==> config.mk <==
export PLATFORM = ihp-sg13g2
export DESIGN_NAME = cube_fb_readback_flat
export DESIGN_NICKNAME = d
export VERILOG_FILES = /design/src/rtl/cube_fb_if.sv /design/src/rtl/cube_fb_readback.sv /design/src/flat_wrapper.sv
export SDC_FILE = /design/constraint.sdc
export NUM_CORES = 1
export LEC_CHECK = 0
export BUFFER_PORTS_ARGS = -buffer_cell sg13g2_buf_1
export CAP_MARGIN = 30
export CORE_MARGIN = 20
export CORE_UTILIZATION = 52
export CTS_CLUSTER_SIZE = 7
export DETAILED_ROUTE_END_ITERATION = 10
export PLACE_DENSITY = 0.79
export RECOVER_POWER = 50
export SLEW_MARGIN = 15
export SYNTH_ARGS = -nofsm -noshare
export SYNTH_HDL_FRONTEND = slang
export SYNTH_SLANG_ARGS = --single-unit
==> constraint.sdc <==
create_clock -name clk -period 1.3 [get_ports clk]
set_clock_uncertainty 0.15 [all_clocks]
set_input_delay 0.13 -clock clk [delete_from_list [all_inputs] [get_ports clk]]
set_output_delay 0.13 -clock clk [all_outputs]
set_load 0.02 [all_outputs]
==> src/rtl/cube_fb_if.sv <==
// Frame memory read port shared between the VGA writer and the readback block.
// The grant comes from an external arbiter; data returns RD_LATENCY cycles after a read.
interface cube_fb_if #(
  parameter int FB_ADDR_W = 15
) ();
  logic                 mem_req;
  logic                 mem_gnt;
  logic [FB_ADDR_W-1:0] mem_addr;
  logic                 mem_rd_en;
  logic [23:0]          mem_q;

  modport master (
    output mem_req, mem_addr, mem_rd_en,
    input  mem_gnt, mem_q
  );

  modport slave (
    input  mem_req, mem_addr, mem_rd_en,
    output mem_gnt, mem_q
  );
endinterface

==> src/rtl/cube_fb_readback.sv <==
// Reads the anchor pixel of all 54 stickers back from the frame memory and decodes them to colour codes.
// Optional expected-colour compare is enabled with `define CUBE_READBACK_CMP_EN.
module cube_fb_readback #(
  parameter int FB_ADDR_W    = 15,
  parameter int RD_LATENCY   = 1,
  parameter int GRID_W       = 64,
  parameter int NUM_STICKERS = 54
) (
  input  logic             clk,
  input  logic             rst,
  input  logic             start,
  cube_fb_if.master        mem,
  output logic             busy,
  output logic             done,
  output logic [161:0]     colors,
  output logic             err,
  output logic [5:0]       err_idx
`ifdef CUBE_READBACK_CMP_EN
  ,
  input  logic [161:0]     expected_color,
  output logic             mismatch,
  output logic [5:0]       mismatch_cnt
`endif
);

  typedef enum logic [1:0] {IDLE, ISSUE, DRAIN, DONE} state_t;

  localparam logic [5:0] LAST_IDX = 6'(NUM_STICKERS - 1);
  localparam logic [5:0] ALL_CAPT = 6'(NUM_STICKERS);

  state_t                  state;
  logic [5:0]              issue_idx;
  logic [5:0]              cap_idx;
  logic [RD_LATENCY-1:0]   vld_pipe;
  logic                    err_acc;
  logic [5:0]              first_err;
  logic [FB_ADDR_W-1:0]    addr_hold;
  logic [161:0]            shadow;

  logic                    cap_vld;
  logic                    cap_bad;
  logic [2:0]              cap_code;
  logic [7:0]              cap_base;

  // Anchor cells: a 3x3 face above, four faces in a row, a 3x3 face below, 3-cell pitch.
  function automatic logic [FB_ADDR_W-1:0] anchor_addr(input logic [5:0] k);
    int unsigned kk;
    int unsigned j;
    int unsigned row;
    int unsigned col;
    kk = 32'(k);
    if (kk < 9) begin
      row = 10 + 3 * (kk / 3);
      col = 12 + 3 * (kk % 3);
    end else if (kk < 45) begin
      j   = kk - 9;
      row = 20 + 3 * (j / 12);
      col = 2 + 3 * ((j % 12) % 3) + 10 * ((j % 12) / 3);
    end else begin
      j   = kk - 45;
      row = 30 + 3 * (j / 3);
      col = 12 + 3 * (j % 3);
    end
    return FB_ADDR_W'(row * GRID_W + col);
  endfunction

  // Returns {undecodable, code}; only exact palette words decode.
  function automatic logic [3:0] decode_rgb(input logic [23:0] rgb);
    case (rgb)
      24'hFFFFFF: return 4'b0_000;
      24'hFF4000: return 4'b0_001;
      24'h00FF00: return 4'b0_010;
      24'hFF0000: return 4'b0_011;
      24'h0000FF: return 4'b0_100;
      24'hFFFF00: return 4'b0_101;
      default:    return 4'b1_111;
    endcase
  endfunction

  // The grant is a same-cycle input, so the read strobe and its address cannot be registered.
  assign mem.mem_rd_en = (state == ISSUE) && mem.mem_gnt;
  assign mem.mem_addr  = mem.mem_rd_en ? anchor_addr(issue_idx) : addr_hold;

  // NOTE: every always_comb output gets a default first so no latch is inferred.
  always_comb begin
    cap_vld             = vld_pipe[RD_LATENCY-1];
    {cap_bad, cap_code} = decode_rgb(mem.mem_q);
    cap_base            = 8'(cap_idx) * 8'd3;
  end

`ifdef CUBE_READBACK_CMP_EN
  logic [161:0] exp_q;
  logic [5:0]   diff_cnt;

  // At most NUM_STICKERS fields can differ, so the count saturates at 54 by construction.
  always_comb begin
    diff_cnt = '0;
    for (int i = 0; i < NUM_STICKERS; i++) begin
      if (shadow[3*i +: 3] != exp_q[3*i +: 3]) diff_cnt = diff_cnt + 6'd1;
    end
  end
`endif

  // NOTE: shadow is a scratch store fully rewritten every scan, so it carries no reset.
  always_ff @(posedge clk) begin
    if (cap_vld) shadow[cap_base +: 3] <= cap_code;
  end

  // NOTE: all state uses non-blocking assignments so every read sees the pre-edge value.
  always_ff @(posedge clk or negedge rst) begin
    if (!rst) begin
      state     <= IDLE;
      busy      <= 1'b0;
      done      <= 1'b0;
      colors    <= '0;
      err       <= 1'b0;
      err_idx   <= '0;
      mem.mem_req <= 1'b0;
      issue_idx <= '0;
      cap_idx   <= '0;
      vld_pipe  <= '0;
      err_acc   <= 1'b0;
      first_err <= '0;
      addr_hold <= '0;
`ifdef CUBE_READBACK_CMP_EN
      exp_q        <= '0;
      mismatch     <= 1'b0;
      mismatch_cnt <= '0;
`endif
    end else begin
      done      <= 1'b0;
      addr_hold <= mem.mem_addr;

      vld_pipe[0] <= mem.mem_rd_en;
      for (int i = 1; i < RD_LATENCY; i++) vld_pipe[i] <= vld_pipe[i-1];

      // Captures follow the returning data, independent of the current grant.
      if (cap_vld) begin
        cap_idx <= cap_idx + 6'd1;
        if (cap_bad && !err_acc) begin
          err_acc   <= 1'b1;
          first_err <= cap_idx;
        end
      end

      case (state)
        IDLE: begin
          if (start) begin
            state       <= ISSUE;
            busy        <= 1'b1;
            mem.mem_req <= 1'b1;
            issue_idx   <= '0;
            cap_idx     <= '0;
            err_acc     <= 1'b0;
            first_err   <= '0;
`ifdef CUBE_READBACK_CMP_EN
            exp_q       <= expected_color;
`endif
          end
        end
        ISSUE: begin
          if (mem.mem_rd_en) begin
            issue_idx <= issue_idx + 6'd1;
            if (issue_idx == LAST_IDX) begin
              state       <= DRAIN;
              mem.mem_req <= 1'b0;
            end
          end
        end
        DRAIN: begin
          // Publishing here makes the outputs valid in the same cycle as the done pulse.
          if (cap_idx == ALL_CAPT) begin
            state   <= DONE;
            busy    <= 1'b0;
            done    <= 1'b1;
            colors  <= shadow;
            err     <= err_acc;
            err_idx <= first_err;
`ifdef CUBE_READBACK_CMP_EN
            mismatch     <= (diff_cnt != 6'd0);
            mismatch_cnt <= diff_cnt;
`endif
          end
        end
        DONE: begin
          state <= IDLE;
        end
        default: state <= IDLE;
      endcase
    end
  end

endmodule

==> src/flat_wrapper.sv <==
// flat-port wrapper written by rule: the top's interface ports become plain ports
module cube_fb_readback_flat 
#(
  parameter int FB_ADDR_W    = 15,
  parameter int RD_LATENCY   = 1,
  parameter int GRID_W       = 64,
  parameter int NUM_STICKERS = 54
)
  (clk, rst, start, busy, done, colors, err, err_idx, mem_mem_req, mem_mem_addr, mem_mem_rd_en, mem_mem_gnt, mem_mem_q);
  cube_fb_if #(.FB_ADDR_W(FB_ADDR_W)) mem_i ();
  input  logic clk;
  input  logic rst;
  input  logic start;
  output logic busy;
  output logic done;
  output logic [161:0] colors;
  output logic err;
  output logic [5:0] err_idx;
  output wire logic [$bits(mem_i.mem_req)-1:0] mem_mem_req;
  output wire logic [$bits(mem_i.mem_addr)-1:0] mem_mem_addr;
  output wire logic [$bits(mem_i.mem_rd_en)-1:0] mem_mem_rd_en;
  input wire logic [$bits(mem_i.mem_gnt)-1:0] mem_mem_gnt;
  input wire logic [$bits(mem_i.mem_q)-1:0] mem_mem_q;
  assign mem_mem_req = mem_i.mem_req;
  assign mem_mem_addr = mem_i.mem_addr;
  assign mem_mem_rd_en = mem_i.mem_rd_en;
  assign mem_i.mem_gnt = mem_mem_gnt;
  assign mem_i.mem_q = mem_mem_q;
  cube_fb_readback #(.FB_ADDR_W(FB_ADDR_W), .RD_LATENCY(RD_LATENCY), .GRID_W(GRID_W), .NUM_STICKERS(NUM_STICKERS)) u_core (.clk(clk), .rst(rst), .start(start), .mem(mem_i), .busy(busy), .done(done), .colors(colors), .err(err), .err_idx(err_idx));
endmodule
==> impl_metrics.py, run 1 <==
metrics = {
    "placed_design": {
        "placed_cell_area_um2": 33900,
        "portBuffers": 215,
        "dp_hpwl_um": 44500,
        "place.gp.congestion": 0.568,
    },
    "floorplan": {
        "initial_core_util": 0.530,
        "fp.dieW_um": 275,
        "coreArea_um2": 54100,
        "nWellTaps": 0,
        "fp-row-count": 61,
        "pin_count": 216,
        "die_h_um": 275,
        "die-area_um2": 75600,
    },
    "sta": {
        "drv_fanout": 0,
        "setup_viol": 406,
        "period_needed_ns": 1.91,
        "worstMarginPinSlew_ns": 0.296,
        "rsz0062_at_grt": "yes",
        "fin_crit_sh": 1.47,
        "fmax_mhz": 524,
        "hold_viol": 0,
        "fin_setup_tns_ns": -41.21,
        "worst_slack_ns": -0.608,
        "max-slew-margin-rel": 0.882,
        "slew_violations": 0,
    },
    "global_routing": {
        "grt_pass1_wl_um": 89000,
        "grt_max_degree": 9,
        "overflow": 0,
        "grt_pass1_vias": 11880,
        "grtUsageTotal": 0.100,
        "antenna_found_initial": 0,
    },
    "clock_network": {
        "clk_pin_slew_ns": 0.03,
        "ctsHtreeMaxLevel": 3,
        "clock_latency_ns": 0.34,
        "ctsLongestPathBuffers": 3,
        "cts_buffers": 62,
        "cts-root-buf": "buf_8",
        "cts_tree": "done",
        "cts.sinks": 371,
    },
    "routing": {
        "wl_per_cell_um": 34.2,
        "vias_per_cell": 6.16,
        "drtPass1Iterations": 5,
        "vias": 12154,
        "detail-route-antenna-nets": 0,
        "drtIter0Drc": 911,
        "route.detailed.drc": 0,
        "routed_wl_um": 67500,
    },
    "yosys": {
        "synth.avg_cell_area_um2": 24.6,
        "netlist_instances": 1166,
        "synth-seq-cells": 371,
        "synth_warnings": 1,
        "synth.distinct_cells": 36,
        "syn_area_um2": 28700,
        "ys_seq_area_frac": 0.634,
    },
    "status": {
        "status": "complete, but fails checks",
        "violations": "setup timing",
    },
    "finish": {
        "fill_cells": 1830,
        "area_delta_synth_final_pct": 42.1,
        "drive_gt1_frac": 0.237,
        "finalInstanceArea_um2": 40800,
        "nets": 1999,
        "antenna_cells": 0,
    },
    "setup_path": {
        "path_class": "reg2out",
        "worstPathArrival_ns": 1.63,
        "path_max_fanout": 8,
        "slowest_stage": "dfrbpq_2",
        "startpoint_type": "flop",
        "cp.required_ns": 1.02,
        "path_cells": "buf_8 > buf_8 > nand2b_1 > nor2_1 > o21ai_1 > a21o_2 > buf_2 > o21ai_1 > buf_2",
        "critPathCaptureType": "output pin",
        "cp_slowest_stage_delay_ns": 0.21,
    },
    "run": {
        "drv_cap": 0,
    },
    "pwr": {
        "power.total_mw": 37.8,
        "irDropWorstVdd_mv": 15.6,
        "p_leak_nw": 1280,
        "powerDensity_nw_per_um2": 926,
    },
    "worst_hold_path": {
        "hold_class": "in2reg",
    },
}
-- through the flow --
step,setup WS (ns),hold slack (ns),std cells,utilization
after floorplan,-0.136,0.0770,1327,-
after global placement,-0.341,0.111,1783,0.627
final,-0.608,0.0497,1972,0.753
after CTS,-0.482,-0.0157,1904,0.706
after detailed placement,-0.448,0.114,1784,0.627
after global routing,-0.682,0.0308,1972,0.753
-- logic make-up after synthesis --
logic type	count (synthesis)	share of synthesized area
buf+inv	96	0.0360
simple gates	252	0.0760
compound gates	95	0.0336
flops	371	0.634
mux	338	0.214
xor+xnor	13	0.00658
other cells	1	0.000253
-- worst max-delay path: cells and delay by family (launching register included) --
family	cells	cell delay [ns]
compound gates	3	0.43
buf+inv	4	0.42
flops	1	0.21
simple gates	2	0.22
-- cell usage in the layout, fill, tap and decap left out, types with 9 or more instances in the layout --
cell type	count
o21ai_1	39
nand2b_1	13
nor2_1	32
nand3_1	15
tiehi	162
nor3_2	20
buf_8	94
nand2_2	15
nand2_1	35
dfrbpq_2	12
nor2b_2	13
a21oi_1	17
buf_4	18
nor2_2	46
dfrbpq_1	359
mux2_1	334
buf_1	406
a21oi_2	9
a22oi_1	12
a221oi_1	9
buf_16	109
buf_2	94
inv_1	11
nand4_1	11
-- path summary, 6_finish.rpt --
kind	from	to	slack (ns)	depth (start not counted)
worst max-delay path	u_core.issue_idx[0]$_DFFE_PN0P_	mem_mem_addr[4]	-0.61	9
worst min-delay path	mem_mem_gnt	u_core.addr_hold[1]$_DFF_PN0_	0.05	6
worst max register to register	u_core.issue_idx[1]$_DFFE_PN0P_	u_core.addr_hold[2]$_DFF_PN0_	-0.54	15
worst min register to register	u_core.shadow[2]$_DFFE_PP_	u_core.shadow[2]$_DFFE_PP_	0.15	2
max in group asynchronous	rst	u_core.colors[103]$_DFFE_PN0P_	-0.14	6
min in group asynchronous	rst	u_core.colors[139]$_DFFE_PN0P_	0.23	2
-- cell usage after synthesis (all sizes together) --
master,n,share of area
a21o,9,0.0040
nor2,78,0.020
dfrbpq,371,0.63
nor3,22,0.0072
and3,1,0.00044
buf,78,0.033
tiehi,1,0.00025
a22oi,12,0.0045
nor4,9,0.0042
nor2b,21,0.0066
a221oi,9,0.0046
xnor2,7,0.0035
or4,5,0.0026
and2,10,0.0032
nand2b,21,0.0066
nand2,50,0.013
nand4,11,0.0042
nand3,15,0.0047
or2,6,0.0020
a21oi,26,0.0082
or3,3,0.0013
o21ai,39,0.012
mux2,338,0.21
inv,18,0.0034
xor2,6,0.0030
-- area by class of cell --
class / count / area, um2 / area share
sequential: 371 / 18200 / 0.446
multi-input combinational: 698 / 10000 / 0.246
timing repair buffer: 658 / 8500 / 0.209
clock buffer: 65 / 2750 / 0.0675
tie: 162 / 1180 / 0.0288
inverter: 18 / 118 / 0.00289
-- power by group --
part	internal [mW]	switching (mW)	total, mW
Combinational	4.91	4.32	9.23
Sequential	17.6	0.768	18.4
Clock	6.71	3.41	10.1
-- registers in the layout, indices dropped and copies added, names as in the netlist --
signal	cells
u_core.addr_hold	15
u_core.busy	1
u_core.cap_idx	6
u_core.cap_vld	1
u_core.colors	162
u_core.done	1
u_core.err	1
u_core.err_acc	1
u_core.err_idx	6
u_core.first_err	6
u_core.issue_idx	6
u_core.mem.mem_req	1
u_core.shadow	162
u_core.state	2
-- per-layer routing --
layer,global-route usage,vias to the layer above,wire length [um]
Metal1,-,5856,-
Metal2,0.251,5768,36100
Metal3,0.159,524,27900
Metal4,0.00113,6,3490
Metal5,0,-,26
-- timing repair --
action,4_1_cts,5_1_grt
pin swaps,49,73
setup buffers,63,81
hold buffers,2,0
resized for setup,171,238
endpoints found under the setup margin,361,337
endpoints found under the hold margin,4,0
No activity file was read; power rests on OpenSTA's default activity.
==> inputs of run 2 (changes only) <==
Settings changed: GPL_ROUTABILITY_DRIVEN set to 0, HOLD_SLACK_MARGIN set to 0.12, REMOVE_ABC_BUFFERS set to 1.
==> run 2 against run 1 <==
Maximum frequency rose by 2.1%. Largest power group unchanged. Non-clock buffer count decreased by 22. The flow still finishes with violations (setup timing). Hold slack better by 0.093 ns. Clock power hardly changed. Sequential share of layout area rose by 0.67 points. Combinational power shrank 6.9%. Setup slack improved by 0.039 ns. Utilization fell by 1.1 points. Die area unchanged. Register-to-register slack improved by 0.02 ns. Total power down 1.8%.
==> impl_metrics.py, run 2 (synthesis gave the netlist of run 1 again) <==
metrics = {
    "floorplan": {
        "pin_count": 216,
        "die-area_um2": 75600,
        "nWellTaps": 0,
        "die_h_um": 275,
        "fp.dieW_um": 275,
        "initial_core_util": 0.530,
        "fp-row-count": 61,
        "coreArea_um2": 54100,
    },
    "setup_path": {
        "critPathCaptureType": "output pin",
        "worstPathArrival_ns": 1.59,
        "startpoint_type": "flop",
        "cp.required_ns": 1.02,
        "path_max_fanout": 7,
        "path_class": "reg2out",
    },
    "global_routing": {
        "grtUsageTotal": 0.101,
        "grt_pass1_vias": 11914,
        "antenna_found_initial": 0,
        "grt_max_degree": 9,
        "grt_pass1_wl_um": 90200,
        "overflow": 0,
    },
    "routing": {
        "wl_metal2_um": 34800,
        "drtPass1Iterations": 4,
        "drtIter0Drc": 592,
        "route.detailed.drc": 0,
        "wl_metal4_um": 2240,
        "metal3_length_um": 26200,
        "dr.max_layer_used": "Metal4",
        "vias_per_cell": 5.96,
        "wl_per_cell_um": 32.4,
        "vias": 11618,
        "routed_wl_um": 63200,
        "detail-route-antenna-nets": 0,
    },
    "sta": {
        "fmax_mhz": 535,
        "drv_fanout": 0,
        "max-slew-margin-rel": 0.883,
        "worstMarginPinSlew_ns": 0.294,
        "fin_crit_sh": 1.44,
        "worst_slack_ns": -0.569,
        "hold_viol": 0,
        "setup_viol": 410,
        "slew_violations": 0,
        "rsz0062_at_grt": "yes",
        "period_needed_ns": 1.87,
    },
    "clock_network": {
        "ctsHtreeMaxLevel": 3,
        "cts_buffers": 62,
        "clk_pin_slew_ns": 0.03,
        "ctsLongestPathBuffers": 3,
        "cts.sinks": 371,
        "clock_latency_ns": 0.34,
        "cts-root-buf": "buf_8",
        "cts_tree": "done",
    },
    "finish": {
        "nets": 1977,
        "area_delta_synth_final_pct": 40.0,
        "largestRegisters": "u_core.colors: 162 flops, u_core.shadow: 162 flops, u_core.addr_hold: 15 flops",
        "fill_cells": 1966,
        "layout_common_cells": "buf_1, dfrbpq_1, mux2_1, tiehi, buf_16",
        "final_cells": 1950,
        "antenna_cells": 0,
        "drive_gt1_frac": 0.213,
        "final_common_cell": "buf_1",
    },
    "pwr": {
        "clkPwrFrac": 0.273,
        "p_seq_frac": 0.496,
        "p_leak_nw": 1290,
        "irDropWorstVdd_mv": 57.6,
        "switchingPower_mw": 8.13,
        "powerDensity_nw_per_um2": 923,
        "combPwrFrac": 0.232,
        "internal_power_mw": 28.9,
        "p_sw_frac": 0.219,
        "power.total_mw": 37.1,
    },
    "status": {
        "violations": "setup timing",
        "status": "complete, but fails checks",
    },
    "run": {
        "drv_cap": 0,
    },
    "placed_design": {
        "portBuffers": 215,
        "dp_hpwl_um": 43700,
        "dpl.cell_count": 1790,
    },
    "worst_hold_path": {
        "hold_class": "reg2reg",
    },
}
-- run 2: cell types whose count changed in the layout (fill, tap and decap cells not counted), moves of 3 or more --
cell / change
inv_2: -3
nor2_2: -8
nor3_1: +8
a21oi_2: -4
nor2_1: +8
a21oi_1: +4
buf_8: -20
buf_1: -3
inv_1: +5
nor3_2: -8
-- run 2: worst max-delay path, stage by stage (launching register included) --
cell      delay, ns
dfrbpq_2       0.23
nor2b_2        0.18
buf_1          0.11
nor2_2         0.04
nand2_1        0.04
nand3_1        0.10
a221oi_1       0.17
buf_2          0.13
buf_1          0.07
o21ai_1        0.07
buf_2          0.11
-- run 2: layer usage --
metal / GRT usage / vias to the layer above
Metal1: - / 5820
Metal2: 0.259 / 5400
Metal3: 0.154 / 398
Metal4: 0.00147 / 0
Metal5: 0 / -
-- run 2: power by group through the flow --
stage | Clock, mW | Combinational (mW) | Sequential, mW
final | 10.1 | 8.59 | 18.4
after detailed placement | 0 | 5.87 | 18.4
after global placement | 0 | 5.69 | 18.4
after CTS | 10.1 | 7.31 | 18.4
after floorplan | 0 | 2.82 | 18.4
after global routing | 10.6 | 9.16 | 18.5
-- run 2: worst paths after layout --
kind | from | end | slack [ns] | depth (start not counted)
worst max-delay path | u_core.issue_idx[1]$_DFFE_PN0P_ | mem_mem_addr[0] | -0.57 | 10
worst min-delay path | u_core.addr_hold[13]$_DFF_PN0_ | u_core.addr_hold[13]$_DFF_PN0_ | 0.14 | 1
worst max register to register | u_core.issue_idx[1]$_DFFE_PN0P_ | u_core.addr_hold[4]$_DFF_PN0_ | -0.52 | 14
worst min register to register | u_core.addr_hold[13]$_DFF_PN0_ | u_core.addr_hold[13]$_DFF_PN0_ | 0.14 | 1
max in group asynchronous | rst | u_core.addr_hold[4]$_DFF_PN0_ | -0.11 | 5
min in group asynchronous | rst | u_core.colors[140]$_DFFE_PN0P_ | 0.63 | 4
-- run 2: metrics by stage --
stage          instance area, um2  setup WS (ns)  hold slack, ns  utilization  setup TNS, ns
4_1_cts                     38600         -0.536           0.123        0.713         -13.50
5_1_grt                     40200         -0.665           0.149        0.742         -59.04
3_5_place_dp                33900         -0.401           0.113        0.625         -93.01
2_1_floorplan               28900          -8.49          0.0770            -       -1504.38
6_report                    40200         -0.569           0.143        0.742         -31.29
3_3_place_gp                33900         -0.314           0.112        0.625         -82.91
-- run 2: repair_timing --
action                     in CTS  in global routing
hold buffers                    3                  1
gates resized for setup       200                170
hold endpoints to repair       40                  3
pin swaps                      33                 48
gates cloned                    0                  0
setup endpoints to repair     356                370
setup buffers                  60                 45
-- run 2: final cells by class --
| class | count | area (um2) | area share |
|---|---|---|---|
| Timing Repair Buffer | 636 | 8040 | 0.200 |
| Tie cell | 162 | 1180 | 0.0293 |
| Clock buffer | 65 | 2750 | 0.0685 |
| Multi-Input combinational cell | 698 | 9900 | 0.246 |
| Sequential cell | 371 | 18200 | 0.453 |
| Inverter | 18 | 102 | 0.00253 |
==> inputs of run 3 (changes only) <==
Settings changed: BUFFER_PORTS_ARGS -buffer_cell sg13g2_buf_1 to unset, CORE_UTILIZATION 52 to 55, DONT_BUFFER_PORTS set to 1, PLACE_DENSITY 0.79 to 0.77.
==> run 3 against run 2 <==
The run ends with hold timing, setup timing unresolved. First-iteration DRC count is 23% lower. Register-to-register slack worse by 0.04 ns. Maximum frequency up 0.32%. Sequential share of layout area up 3.0 points. Clock power is essentially flat. Combinational power down 4.0%. Clock-buffer cell count stayed put. Non-clock buffer count is 263 lower. Critical endpoint is now u_core.addr_hold[3]$_DFF_PN0_.
==> impl_metrics.py, run 3 (synthesis gave the netlist of run 1 again) <==
metrics = {
    "status": {
        "status": "complete, but fails checks",
        "violations": "hold timing, setup timing",
    },
    "global_routing": {
        "grt_max_degree": 210,
        "grt_pass1_wl_um": 82700,
        "overflow": 0,
        "grtUsageTotal": 0.0981,
        "antenna_found_initial": 0,
        "grt_pass1_vias": 10900,
    },
    "setup_path": {
        "slowest_stage": "dfrbpq_2",
        "crit_path_frequent_cell": "buf_1",
        "critPathCaptureType": "flop",
        "path_max_fanout": 8,
        "reg2reg_depth": 16,
        "cp_slowest_stage_delay_ns": 0.23,
        "startpoint_type": "flop",
        "worstPathArrival_ns": 1.94,
        "path_cells": "buf_1 > buf_8 > nand2_2 > buf_2 > o21ai_1 > a22oi_1 > o21ai_1 > nor2_2 > a21oi_2 > buf_1 > buf_1 > buf_1 > buf_1 > buf_1 > buf_1 > buf_1",
        "crit_start": "u_core.issue_idx[0]$_DFFE_PN0P_",
        "r2r_slack_ns": -0.56,
        "cp.required_ns": 1.37,
        "crit_buf_inv": 10,
        "r2r_end": "u_core.addr_hold[3]$_DFF_PN0_",
        "path_class": "reg2reg",
        "cpLargestDelayFamily": "buffers and inverters",
        "r2r_start": "u_core.issue_idx[0]$_DFFE_PN0P_",
    },
    "routing": {
        "drtPass1Iterations": 5,
        "wl_per_cell_um": 33.2,
        "drtIter0Drc": 456,
        "vias_per_cell": 6.10,
        "route.detailed.drc": 0,
        "routed_wl_um": 56000,
        "detail-route-antenna-nets": 0,
        "vias": 10294,
    },
    "finish": {
        "fin_util": 0.741,
        "fill_cells": 1819,
        "nets": 1714,
        "finalInstanceArea_um2": 37700,
        "ff_latch_area_um2": 18200,
        "largestRegisters": "u_core.colors: 162 flops, u_core.shadow: 162 flops, u_core.addr_hold: 15 flops",
        "layout_common_cells": "dfrbpq_1, mux2_1, buf_1, tiehi, buf_16",
        "drive_gt1_frac": 0.229,
        "multi_input_area_um2": 9900,
        "antenna_cells": 0,
        "final_common_cell": "dfrbpq_1",
        "area_delta_synth_final_pct": 31.3,
    },
    "floorplan": {
        "initial_core_util": 0.564,
        "fp.dieW_um": 268,
        "nWellTaps": 0,
        "coreArea_um2": 50800,
        "pin_count": 216,
        "die_h_um": 268,
        "die-area_um2": 72000,
        "fp-row-count": 59,
    },
    "sta": {
        "rsz0062_at_grt": "yes",
        "max-slew-margin-rel": 0.911,
        "worst_slack_ns": -0.563,
        "hold_viol": 209,
        "fin_crit_sh": 1.43,
        "drv_fanout": 0,
        "fin_setup_tns_ns": -17.11,
        "worstMarginPinSlew_ns": 0.224,
        "period_needed_ns": 1.86,
        "slew_violations": 0,
        "setup_viol": 273,
        "hold_ws_ns": -0.238,
        "fmax_mhz": 537,
    },
    "clock_network": {
        "cts-root-buf": "buf_8",
        "clk_pin_slew_ns": 0.03,
        "ctsHtreeMaxLevel": 3,
        "hold_buffers": 3,
        "cts_tree": "done",
        "cts_buffers": 62,
        "ctsLongestPathBuffers": 3,
        "clock_latency_ns": 0.34,
        "cts.sinks": 371,
    },
    "placed_design": {
        "placed_cell_area_um2": 31900,
        "dp_hpwl_um": 39600,
        "portBuffers": 0,
        "dp_slack_ns": -0.396,
    },
    "pwr": {
        "irDropWorstVdd_mv": 13.5,
        "power.total_mw": 36.6,
        "powerDensity_nw_per_um2": 973,
        "p_leak_nw": 1210,
    },
    "worst_hold_path": {
        "hold_class": "in2async",
    },
    "run": {
        "drv_cap": 0,
    },
}
-- run 3: changes by cell type in the layout (fill, tap and decap cells not counted), sizes merged --
cell,before,now
buf,697,435
dlygate4sd2,0,1
dlygate4sd3,4,2
-- run 3: per-stage QoR --
step                hold WS, ns  cells
floorplan                0.0770   1249
global placement          0.123   1540
detailed placement        0.135   1541
CTS                      -0.181   1664
global route             -0.179   1687
finish                   -0.238   1687
-- run 3: final cells by class --
type,count,area share
Inverter,18,0.00275
Sequential cell,371,0.483
Timing Repair Buffer,373,0.147
Multi-Input combinational cell,698,0.263
Clock buffer,65,0.0731
Tie cell,162,0.0312
-- run 3: layer usage --
layer | global-route usage | wire length [um] | vias to the layer above
Metal1 | - | - | 5293
Metal2 | 0.243 | 30100 | 4759
Metal3 | 0.156 | 24300 | 242
Metal4 | 0.00262 | 1540 | 0
Metal5 | 0 | 0 | -
-- run 3: power by group --
group          internal, mW  switching [mW]
registers              17.6           0.681
logic                  4.48            3.78
clock network          6.71            3.37
total                  28.8            7.83
-- run 3: worst reg2reg max path: stages, from the launching register on --
cell and delay, ns:
dfrbpq_2 0.23, buf_1 0.11, buf_8 0.09, nand2_2 0.08
buf_2 0.10, o21ai_1 0.11, a22oi_1 0.10, o21ai_1 0.14
nor2_2 0.07, a21oi_2 0.09, buf_1 0.08, buf_1 0.06
buf_1 0.06, buf_1 0.07, buf_1 0.07, buf_1 0.06
buf_1 0.05
-- run 3: worst max path at each step --
stage / endpoint / depth (start not counted)
2_1_floorplan: u_core.done$_DFF_PN0_ / 3
3_3_place_gp: u_core.shadow[123]$_DFFE_PP_ / 8
3_5_place_dp: u_core.colors[108]$_DFFE_PN0P_ / 8
4_1_cts: mem_mem_addr[1] / 9
5_1_grt: u_core.addr_hold[3]$_DFF_PN0_ / 16
6_report: u_core.addr_hold[3]$_DFF_PN0_ / 16
-- run 3: what timing repair did --
action	in CTS	in global routing
setup buffers	58	41
pin swaps	38	54
endpoints found under the setup margin	346	356
resized for setup	197	115
hold endpoints to repair	170	57
